$ cat src/rtl/bsg_cgol_pkg.sv
// Shared definitions for the bsg_cgol byte loader.
//   state_e           packet framing state (header word, then board words)
//   word_width_gp     width of a bsg_cgol packet word
//   byte_width_gp     width of one host byte
//   bytes_per_word_gp host bytes assembled into one packet word
//   safe_clog2        ceil(log2(x)), never smaller than 1
package bsg_cgol_pkg;

  localparam int word_width_gp     = 64;
  localparam int byte_width_gp     = 8;
  localparam int bytes_per_word_gp = 8;

  typedef enum logic {
    eHDR,
    eBOARD
  } state_e;

  function automatic int safe_clog2(input int x);
    return (x <= 1) ? 1 : $clog2(x);
  endfunction

endpackage

$ cat src/rtl/bsg_cgol_byte_assembler.sv
// Collects eight host bytes into one 64-bit word, little-endian
// (first byte lands in bits [7:0]).
// Ports:
//   clk_i, reset_i  clock, synchronous active-high reset
//   data_i, v_i     host byte and its valid
//   ready_o         high while fewer than eight bytes are held
//   clear_i         the held word has been consumed; restart at lane 0
//   full_o          eight bytes held
//   data_o          assembled word
module bsg_cgol_byte_assembler
  import bsg_cgol_pkg::*;
(
  input  logic                     clk_i,
  input  logic                     reset_i,
  input  logic [byte_width_gp-1:0] data_i,
  input  logic                     v_i,
  output logic                     ready_o,
  input  logic                     clear_i,
  output logic                     full_o,
  output logic [word_width_gp-1:0] data_o
);

  logic [3:0]               byte_cnt_r;
  logic [word_width_gp-1:0] word_r;

  assign full_o  = (byte_cnt_r == 4'd8);
  assign ready_o = ~full_o;
  assign data_o  = word_r;

  // clear_i only arrives when full, so it never collides with a byte handshake.
  always_ff @(posedge clk_i) begin
    if (reset_i) begin
      byte_cnt_r <= '0;
      word_r     <= '0;
    end else if (clear_i) begin
      byte_cnt_r <= '0;
    end else if (v_i & ready_o) begin
      word_r[{byte_cnt_r[2:0], 3'b000} +: byte_width_gp] <= data_i;
      byte_cnt_r <= byte_cnt_r + 4'd1;
    end
  end

endmodule

$ cat src/rtl/bsg_cgol_byte_loader.sv
// Upstream feeder for bsg_cgol: turns a host byte stream into framed
// 64-bit packets (one header word holding the game length, then the
// board words, cell 0 in bit 0 of the first board word).
// Ports:
//   clk_i, reset_i       clock, synchronous active-high reset
//   data_i, v_i, ready_o host byte stream (valid/ready)
//   data_o, v_o, ready_i packet word stream towards bsg_cgol
//   packet_done_o        pulses on handoff of a packet's last word
// Build option BSG_CGOL_LOADER_CLAMP_EN: header values above
// max_game_length_p are replaced by max_game_length_p; otherwise the header
// is truncated to its low glw_lp bits.
module bsg_cgol_byte_loader
  import bsg_cgol_pkg::*;
#(
  parameter int board_width_p     = 8,
  parameter int max_game_length_p = 16
) (
  input  logic                     clk_i,
  input  logic                     reset_i,
  input  logic [byte_width_gp-1:0] data_i,
  input  logic                     v_i,
  output logic                     ready_o,
  output logic [word_width_gp-1:0] data_o,
  output logic                     v_o,
  input  logic                     ready_i,
  output logic                     packet_done_o
);

  localparam int cells_lp     = board_width_p * board_width_p;
  localparam int words_lp     = (cells_lp + word_width_gp - 1) / word_width_gp;
  localparam int tail_bits_lp = cells_lp - word_width_gp * (words_lp - 1);
  localparam int glw_lp       = safe_clog2(max_game_length_p);
  localparam int wcw_lp       = safe_clog2(words_lp);

  localparam logic [word_width_gp-1:0] tail_mask_lp =
    (tail_bits_lp >= word_width_gp) ? '1 : ((64'(1) << tail_bits_lp) - 64'(1));
`ifdef BSG_CGOL_LOADER_CLAMP_EN
  localparam logic [word_width_gp-1:0] max_len_lp = 64'(max_game_length_p);
`else
  localparam logic [word_width_gp-1:0] hdr_mask_lp =
    (glw_lp >= word_width_gp) ? '1 : ((64'(1) << glw_lp) - 64'(1));
`endif
  localparam logic [wcw_lp-1:0] last_word_lp = wcw_lp'(words_lp - 1);

  logic                     asm_full;
  logic [word_width_gp-1:0] asm_data;
  logic                     xfer;

  state_e                   state_r, state_n;
  logic [wcw_lp-1:0]        word_cnt_r, word_cnt_n;
  logic [word_width_gp-1:0] proc_word;
  logic                     last_word;

  logic [word_width_gp-1:0] data_r;
  logic                     v_r;
  logic                     done_r;

  bsg_cgol_byte_assembler assembler (
    .clk_i   (clk_i),
    .reset_i (reset_i),
    .data_i  (data_i),
    .v_i     (v_i),
    .ready_o (ready_o),
    .clear_i (xfer),
    .full_o  (asm_full),
    .data_o  (asm_data)
  );

  // The out reg accepts a new word when empty or when its word leaves this cycle.
  assign xfer = asm_full & (~v_r | ready_i);

  always_comb begin
    state_n    = state_r;
    word_cnt_n = word_cnt_r;
    proc_word  = asm_data;
    last_word  = 1'b0;
    case (state_r)
      eHDR: begin
`ifdef BSG_CGOL_LOADER_CLAMP_EN
        proc_word = (asm_data > max_len_lp) ? max_len_lp : asm_data;
`else
        proc_word = asm_data & hdr_mask_lp;
`endif
        if (xfer) begin
          state_n    = eBOARD;
          word_cnt_n = '0;
        end
      end
      eBOARD: begin
        if (word_cnt_r == last_word_lp) begin
          proc_word = asm_data & tail_mask_lp;
          last_word = 1'b1;
          if (xfer) begin
            state_n    = eHDR;
            word_cnt_n = '0;
          end
        end else if (xfer) begin
          word_cnt_n = word_cnt_r + 1'b1;
        end
      end
      default: state_n = eHDR;
    endcase
  end

  always_ff @(posedge clk_i) begin
    if (reset_i) begin
      state_r    <= eHDR;
      word_cnt_r <= '0;
      data_r     <= '0;
      v_r        <= 1'b0;
      done_r     <= 1'b0;
    end else begin
      state_r    <= state_n;
      word_cnt_r <= word_cnt_n;
      if (xfer) begin
        data_r <= proc_word;
        v_r    <= 1'b1;
        done_r <= last_word;
      end else if (ready_i) begin
        v_r    <= 1'b0;
        done_r <= 1'b0;
      end
    end
  end

  assign data_o        = data_r;
  assign v_o           = v_r;
  assign packet_done_o = v_r & ready_i & done_r;

endmodule

$ cat config.mk
export PLATFORM = asap7
export DESIGN_NAME = bsg_cgol_byte_loader
export DESIGN_NICKNAME = d
export VERILOG_FILES = /design/src/rtl/bsg_cgol_pkg.sv /design/src/rtl/bsg_cgol_byte_assembler.sv /design/src/rtl/bsg_cgol_byte_loader.sv
export SDC_FILE = /design/constraint.sdc
export NUM_CORES = 1
export LEC_CHECK = 0
export BUFFER_PORTS_ARGS = -buffer_cell BUFx2_ASAP7_75t_R
export CORE_ASPECT_RATIO = 0.6
export CORE_MARGIN = 1
export CORE_UTILIZATION = 38
export CORNER = TC
export DETAILED_ROUTE_END_ITERATION = 16
export PLACE_DENSITY = 0.59
export SYNTH_ARGS = -nofsm -noshare
export SYNTH_HDL_FRONTEND = slang
export SYNTH_SLANG_ARGS = --single-unit
$ cat constraint.sdc
# times in ps, capacitances in fF
create_clock -name clk_i -period 330 [get_ports clk_i]
set_input_delay 99 -clock clk_i [delete_from_list [all_inputs] [get_ports clk_i]]
set_output_delay 99 -clock clk_i [all_outputs]
set_load 1 [all_outputs]
==> summary.txt, run 1 <==
Status
  • Result of the run: completed

STA
  • Skew final: 5.07 ps
  • PnR worst setup slack: 11.6 ps
  • Worst slew margin relative to its limit: 0.693
  • Setup violations, final: 0
  • Post-route setup TNS: 0 ps
  • Max Fclk: 3140 MHz
  • Worst Tran Pin Value: 98.4 ps
  • Slew Limit Fails: 0
  • Post-route clock period utilization: 0.965
  • RSZ-0062 raised after global routing: false
  • Time the final worst path needs with I/O delays and setup: 318 ps
  • Final hold violations: 0

Critical path
  • Reg-to-reg setup timing slack: 76 ps
  • CP Data Arrival Time: 219 ps
  • RR Endpoint: done_r
  • Type of origin of the critical path: flip-flop
  • Reg2Reg Launch Point: assembler.byte_cnt_r[1]
  • Crit path kind: flip-flop to primary output
  • Required @ worst endpoint: 231 ps
  • Crit. End Element: primary output
  • Number of cell instances on the worst register-to-register path: 6
  • Crit-path slowest cell: DFFHQNx2
  • Stage delay of the slowest cell on the critical path: 66 ps
  • Cells along the critical path: INVx5 > OR3x1 > BUFx3
  • Worst-path fanout max: 4

Clocking
  • CTS tree: built
  • Clock Latency Late Sink: 84 ps
  • CTS Hold Buffers Added: 0
  • Clock tree buffer depth: 2
  • Maximum level of the CTS H-tree: 4
  • Num CTS Buffers: 17
  • Number of clock sinks seen by CTS: 136
  • Clock transition at the registers of the reported paths: 16 ps
  • Clock root cell: BUFx4

Yosys
  • Share of Yosys cell area claimed by the top area cell type: 0.470
  • Area of the mapped netlist: 84.3 um^2
  • Synth Warn #: 1
  • Mean Syn Cell Area: 0.132 um^2
  • Seq cells post-synth: 136
  • Commonest cells in the synthesized netlist: DFFHQNx1, NAND2x1, OR3x1, INVx1, OR4x1
  • Most area-consuming cells after synthesis: DFFHQNx1, NAND2x1, OR3x1, OR4x1, OA211x2
  • Most frequent cell after synthesis: DFFHQNx1
  • Sequential-to-total area share from yosys stat: 0.470
  • Synthesized instance count: 638
  • Ys flop type: DFFHQNx1
  • Unique cell type count in the Yosys netlist: 24
  • Async set-or-reset flop fraction in the synthesized netlist: 0
  • Biggest area consumer among synthesized cells: DFFHQNx1
  • Net count after synthesis: 650

Die
  • Initial core utilization: 0.388
  • Die X: 21.2 um
  • Chip height: 13.5 um
  • Placeable Area: 217 um^2
  • Number of placement rows: 42
  • Die outline area: 287 um^2
  • Top Ports: 79

Routing
  • Aggregate routed wire length: 1.71 mm
  • Antenna-violating nets left: 0
  • Routed vias/inst: 7.21
  • Detailed Route Iter0 Violations: 197
  • Average detailed-routed wire length per instance: 2.14 um
  • Total DRC errors in the routed layout: 0
  • TritonRoute pass-1 iters: 4
  • Total number of vias: 5739

Global route
  • Via count of the first global-routing pass: 5097
  • Overall Global Routing Usage: 0.0731
  • Grt total ovfl: 0
  • Global-route wire length before repair: 2.66 mm
  • Maximum number of pins on one net before global-route repair: 49

Run
  • Count of max-cap constraint violations: 0

Placed design
  • Final Wtd Congestion: 0.562
  • Instance area after placement: 88.7 um^2
  • Count of buffers from port buffering: 78
  • Post-detailed-placement half-perimeter wirelength: 1.13 mm
  • Worst slack, placed: 23.3 ps

Power and ir drop
  • Combinational cell fraction of total power: 0.039
  • Power density of the placed cells: 12600 mW/mm^2
  • Leakage power figure: 95.0 nW
  • Net switching fraction of the power: 0.203
  • Clock network fraction of design power: 0.549
  • Internal power component: 0.972 mW
  • Seq pwr share: 0.412
  • Highest ir drop seen on vdd: 3.94 mV
  • Switching power of the nets: 0.247 mW

Worst hold path
  • Class of the worst hold path: input pin to flip-flop
  • Worst Hold Path Cells: 3
  • Min-Delay Endpoint: v_o
  • Hold path start: ready_i

Cells and area
  • Share of layout cells above drive strength 1: 0.279
  • Final layout net count: 711
  • Diodes inserted: 0
  • Core Util, Final: 0.444
  • Filler cells: 1054
  • Final cell area excluding filler cells: 96.6 um^2
  • Synthesis-to-finish area growth: 14.6%
==> registers in the layout, indices dropped and copies added (netlist names) <==
name,count
word_cnt_r,1
assembler.data_o,64
data_o,64
state_r,1
done_r,1
v_o,1
assembler.byte_cnt_r,4
==> area by class of cell <==
cell class	instances	area [um^2]	area share
tap	84	2.45	0.0254
multi-input combinational	367	35.4	0.367
clock buffer	26	6.84	0.0708
inverter	75	3.37	0.0349
timing repair buffer	102	8.11	0.0839
clock inverter	6	0.729	0.00754
sequential	136	39.7	0.411
==> kinds of logic (layout without fill, tap and decap cells) <==
kind of cell / Yosys count / count (layout) / synth area share
DFF: 136 / 136 / 0.470
buffers and inverters: 135 / 209 / 0.109
xor gates and xnor gates: 1 / 1 / 0.00190
and+or+nand+nor: 293 / 293 / 0.320
AOI/OAI and AO/OA: 73 / 73 / 0.0982
==> power by group through the flow <==
stage | clock [mW] | sequential [mW] | combinational [mW]
CTS | 0.674 | 0.503 | 0.0462
floorplan | 0 | 0.518 | 0.0378
global placement | 0 | 0.519 | 0.0456
finish | 0.670 | 0.503 | 0.0470
detailed placement | 0 | 0.518 | 0.0458
global route | 0.694 | 0.502 | 0.0494
==> per-layer routing <==
metal / wire length [um] / global-route usage / vias up
M1: - / - / 2257
M2: 811 / 0.194 / 3142
M3: 717 / 0.119 / 276
M4: 134 / 0.0261 / 64
M5: 41 / 0.0209 / 0
M6: 0 / 0 / 0
M7: 0 / 0 / -
==> worst max path at each step <==
stage | startpoint | endpoint | slack, ps | cells after the start
after floorplan | v_i | assembler.data_o[62] | 43 | 7
after global placement | ready_i | data_o[59] | 26 | 6
after detailed placement | ready_i | data_o[16] | 23 | 6
after CTS | assembler.byte_cnt_r[1] | ready_o | 7 | 3
after global routing | assembler.byte_cnt_r[2] | ready_o | 0.4 | 3
final | assembler.byte_cnt_r[2] | ready_o | 12 | 3
==> cells in the final DEF, fill, tap and decap left out, types with 4 or more instances in the layout <==
master    synthesis  routed
AND2x2           10      10
INVx3             0       4
OR3x1            83      83
DFFHQNx1        136     134
NAND2x1         115     115
OA211x2          44      44
AND3x1            6       6
BUFx6f            2       5
BUFx2            37      76
INVx1            73      72
BUFx24            0       7
NOR2x1           10      10
AO21x1            9       9
BUFx10            0      18
BUFx3            15      21
OAI21x1          16      16
OR4x1            64      64
==> stage by stage <==
step / cells / hold WS, ps / total power, mW
6_report: 796 / 53.7 / 1.22
5_1_grt: 796 / 49.1 / 1.24
4_1_cts: 794 / 51.3 / 1.22
3_5_place_dp: 760 / 59.2 / 0.564
3_3_place_gp: 760 / 59.3 / 0.564
2_1_floorplan: 638 / 57.8 / 0.556
==> repair_timing <==
item                       CTS  global route
pin swaps                    1             2
setup buffers                2             2
setup endpoints to repair    1             1
gates resized for setup      1             1
==> critical path, delay by kind of cell (launching register included) <==
kind	cells	cell delay [ps]
buf+inv	2	34
flops	1	66
simple gates	1	36
Power figures use the tool's default switching activity.
==> inputs of run 2 (changes only) <==
REMOVE_ABC_BUFFERS = 1   (was not set)
==> summary.txt, run 2 (synthesis gave the netlist of run 1 again) <==
Cells and area
  • Synthesis-to-finish area growth: 14.5%
  • Most used cells in the layout excluding fill and tap cells: DFFHQNx1, NAND2x1, OR3x1
  • Final layout net count: 711
  • Diodes inserted: 0
  • Share of layout cells above drive strength 1: 0.279
  • Final cell area excluding filler cells: 96.5 um^2
  • Finished Layout Cells: 796
  • Most common library cell in the layout ignoring fill and taps: DFFHQNx1

Power and ir drop
  • Internal power component: 0.973 mW
  • Seq pwr share: 0.412
  • Net switching fraction of the power: 0.203
  • Combinational cell fraction of total power: 0.038
  • Switching power of the nets: 0.248 mW
  • Overall power after layout: 1.22 mW
  • Power density of the placed cells: 12600 mW/mm^2
  • Highest ir drop seen on vdd: 4.35 mV
  • Clock network fraction of design power: 0.550
  • Leakage power figure: 95.4 nW

Routing
  • Total routed wire length on the M2 layer: 794 um
  • Total number of vias: 5714
  • Antenna-violating nets left: 0
  • Detailed Route Iter0 Violations: 87
  • Highest metal layer used by the detailed router: M5
  • Total DRC errors in the routed layout: 0
  • Wire length on M4: 143 um
  • TritonRoute pass-1 iters: 4
  • Routed vias/inst: 7.18
  • Aggregate routed wire length: 1.69 mm
  • Average detailed-routed wire length per instance: 2.12 um
  • M3 routed wirelength: 715 um

STA
  • Skew final: 4.70 ps
  • Worst slew margin relative to its limit: 0.665
  • Final hold violations: 0
  • Max Fclk: 3050 MHz
  • Setup violations, final: 0
  • PnR worst setup slack: 2.66 ps
  • Slew Limit Fails: 0
  • RSZ-0062 raised after global routing: true
  • Worst Tran Pin Value: 107 ps
  • Time the final worst path needs with I/O delays and setup: 327 ps
  • Worst Hold Slack: 53.8 ps
  • Post-route clock period utilization: 0.992

Die
  • Top Ports: 79
  • Initial core utilization: 0.388
  • Chip height: 13.5 um
  • Die outline area: 287 um^2
  • Number of placement rows: 42
  • Die X: 21.2 um
  • Placeable Area: 217 um^2

Placed design
  • Cell count after placement: 760
  • Instance area after placement: 88.8 um^2
  • Final Wtd Congestion: 0.530
  • Count of buffers from port buffering: 78
  • Post-detailed-placement half-perimeter wirelength: 1.12 mm
  • Worst slack, placed: 28.1 ps

Clocking
  • Maximum level of the CTS H-tree: 4
  • CTS Hold Buffers Added: 0
  • CTS tree: built
  • Clock transition at the registers of the reported paths: 15 ps
  • Clock root cell: BUFx4
  • Number of clock sinks seen by CTS: 136
  • Num CTS Buffers: 17
  • Clock Latency Late Sink: 83 ps
  • Clock tree buffer depth: 2

Global route
  • Global-route wire length before repair: 2.72 mm
  • Maximum number of pins on one net before global-route repair: 63
  • Overall Global Routing Usage: 0.0737
  • Grt total ovfl: 0
  • Via count of the first global-routing pass: 5440

Worst hold path
  • Class of the worst hold path: input pin to flip-flop

Status
  • Result of the run: completed

Critical path
  • Stage delay of the slowest cell on the critical path: 59 ps
  • Cells along the critical path: NAND2x1 > OR3x1 > BUFx3
  • Crit. End Element: primary output
  • Crit-path slowest cell: DFFHQNx1
  • CP Data Arrival Time: 228 ps
  • Gate family responsible for the most delay along the worst path: simple AND/OR/NAND/NOR gates
  • Type of origin of the critical path: flip-flop
  • Crit path kind: flip-flop to primary output
  • Required @ worst endpoint: 231 ps
  • Worst-path fanout max: 3
  • WP buf/inv: 1

Run
  • Count of max-cap constraint violations: 0
-- run 2: layout make-up --
cell class                 instances  area, um^2
clock inverter                     6       0.539
sequential                       136        39.7
inverter                          75        3.37
multi-input combinational        367        35.4
tap                               84        2.45
timing repair buffer             102        8.22
fill                            1071         121
clock buffer                      26        6.84
-- run 2: worst paths after layout --
path	end	slack, ps	start	depth (start not counted)
worst max-delay path	ready_o	3	assembler.byte_cnt_r[0]	3
worst min-delay path	v_o	54	ready_i	3
worst max register to register	assembler.data_o[54]	64	assembler.byte_cnt_r[0]	7
worst min register to register	data_o[42]	59	assembler.data_o[42]	2
-- run 2: metal layers --
| metal | vias up | GRT usage |
|---|---|---|
| M1 | 2257 | - |
| M2 | 3103 | 0.189 |
| M3 | 303 | 0.128 |
| M4 | 51 | 0.0256 |
| M5 | 0 | 0.0187 |
| M6 | 0 | 0 |
| M7 | - | 0 |
-- run 2: stage by stage --
stage | TNS, ps | util
finish | 0 | 0.444
global route | -2.71 | 0.444
CTS | 0 | 0.443
detailed placement | 0 | 0.408
global placement | 0 | 0.408
floorplan | -2137 | -
-- run 2: power groups by stage --
| stage | Combinational, mW | Clock, mW | Sequential (mW) |
|---|---|---|---|
| after floorplan | 0.0240 | 0 | 0.519 |
| after global placement | 0.0449 | 0 | 0.519 |
| after detailed placement | 0.0455 | 0 | 0.519 |
| after CTS | 0.0465 | 0.675 | 0.503 |
| after global routing | 0.0496 | 0.692 | 0.502 |
| final | 0.0469 | 0.671 | 0.503 |
-- run 2: what timing repair did --
action	4_1_cts	5_1_grt
setup buffers	2	2
pin swaps	1	2
hold endpoints to repair	0	0
gates resized for setup	1	1
setup endpoints to repair	1	1
-- run 2: tightest hold or removal path: stages --
cell	delay (ps)
BUFx2	17
OR2x2	23
AOI21x1	9
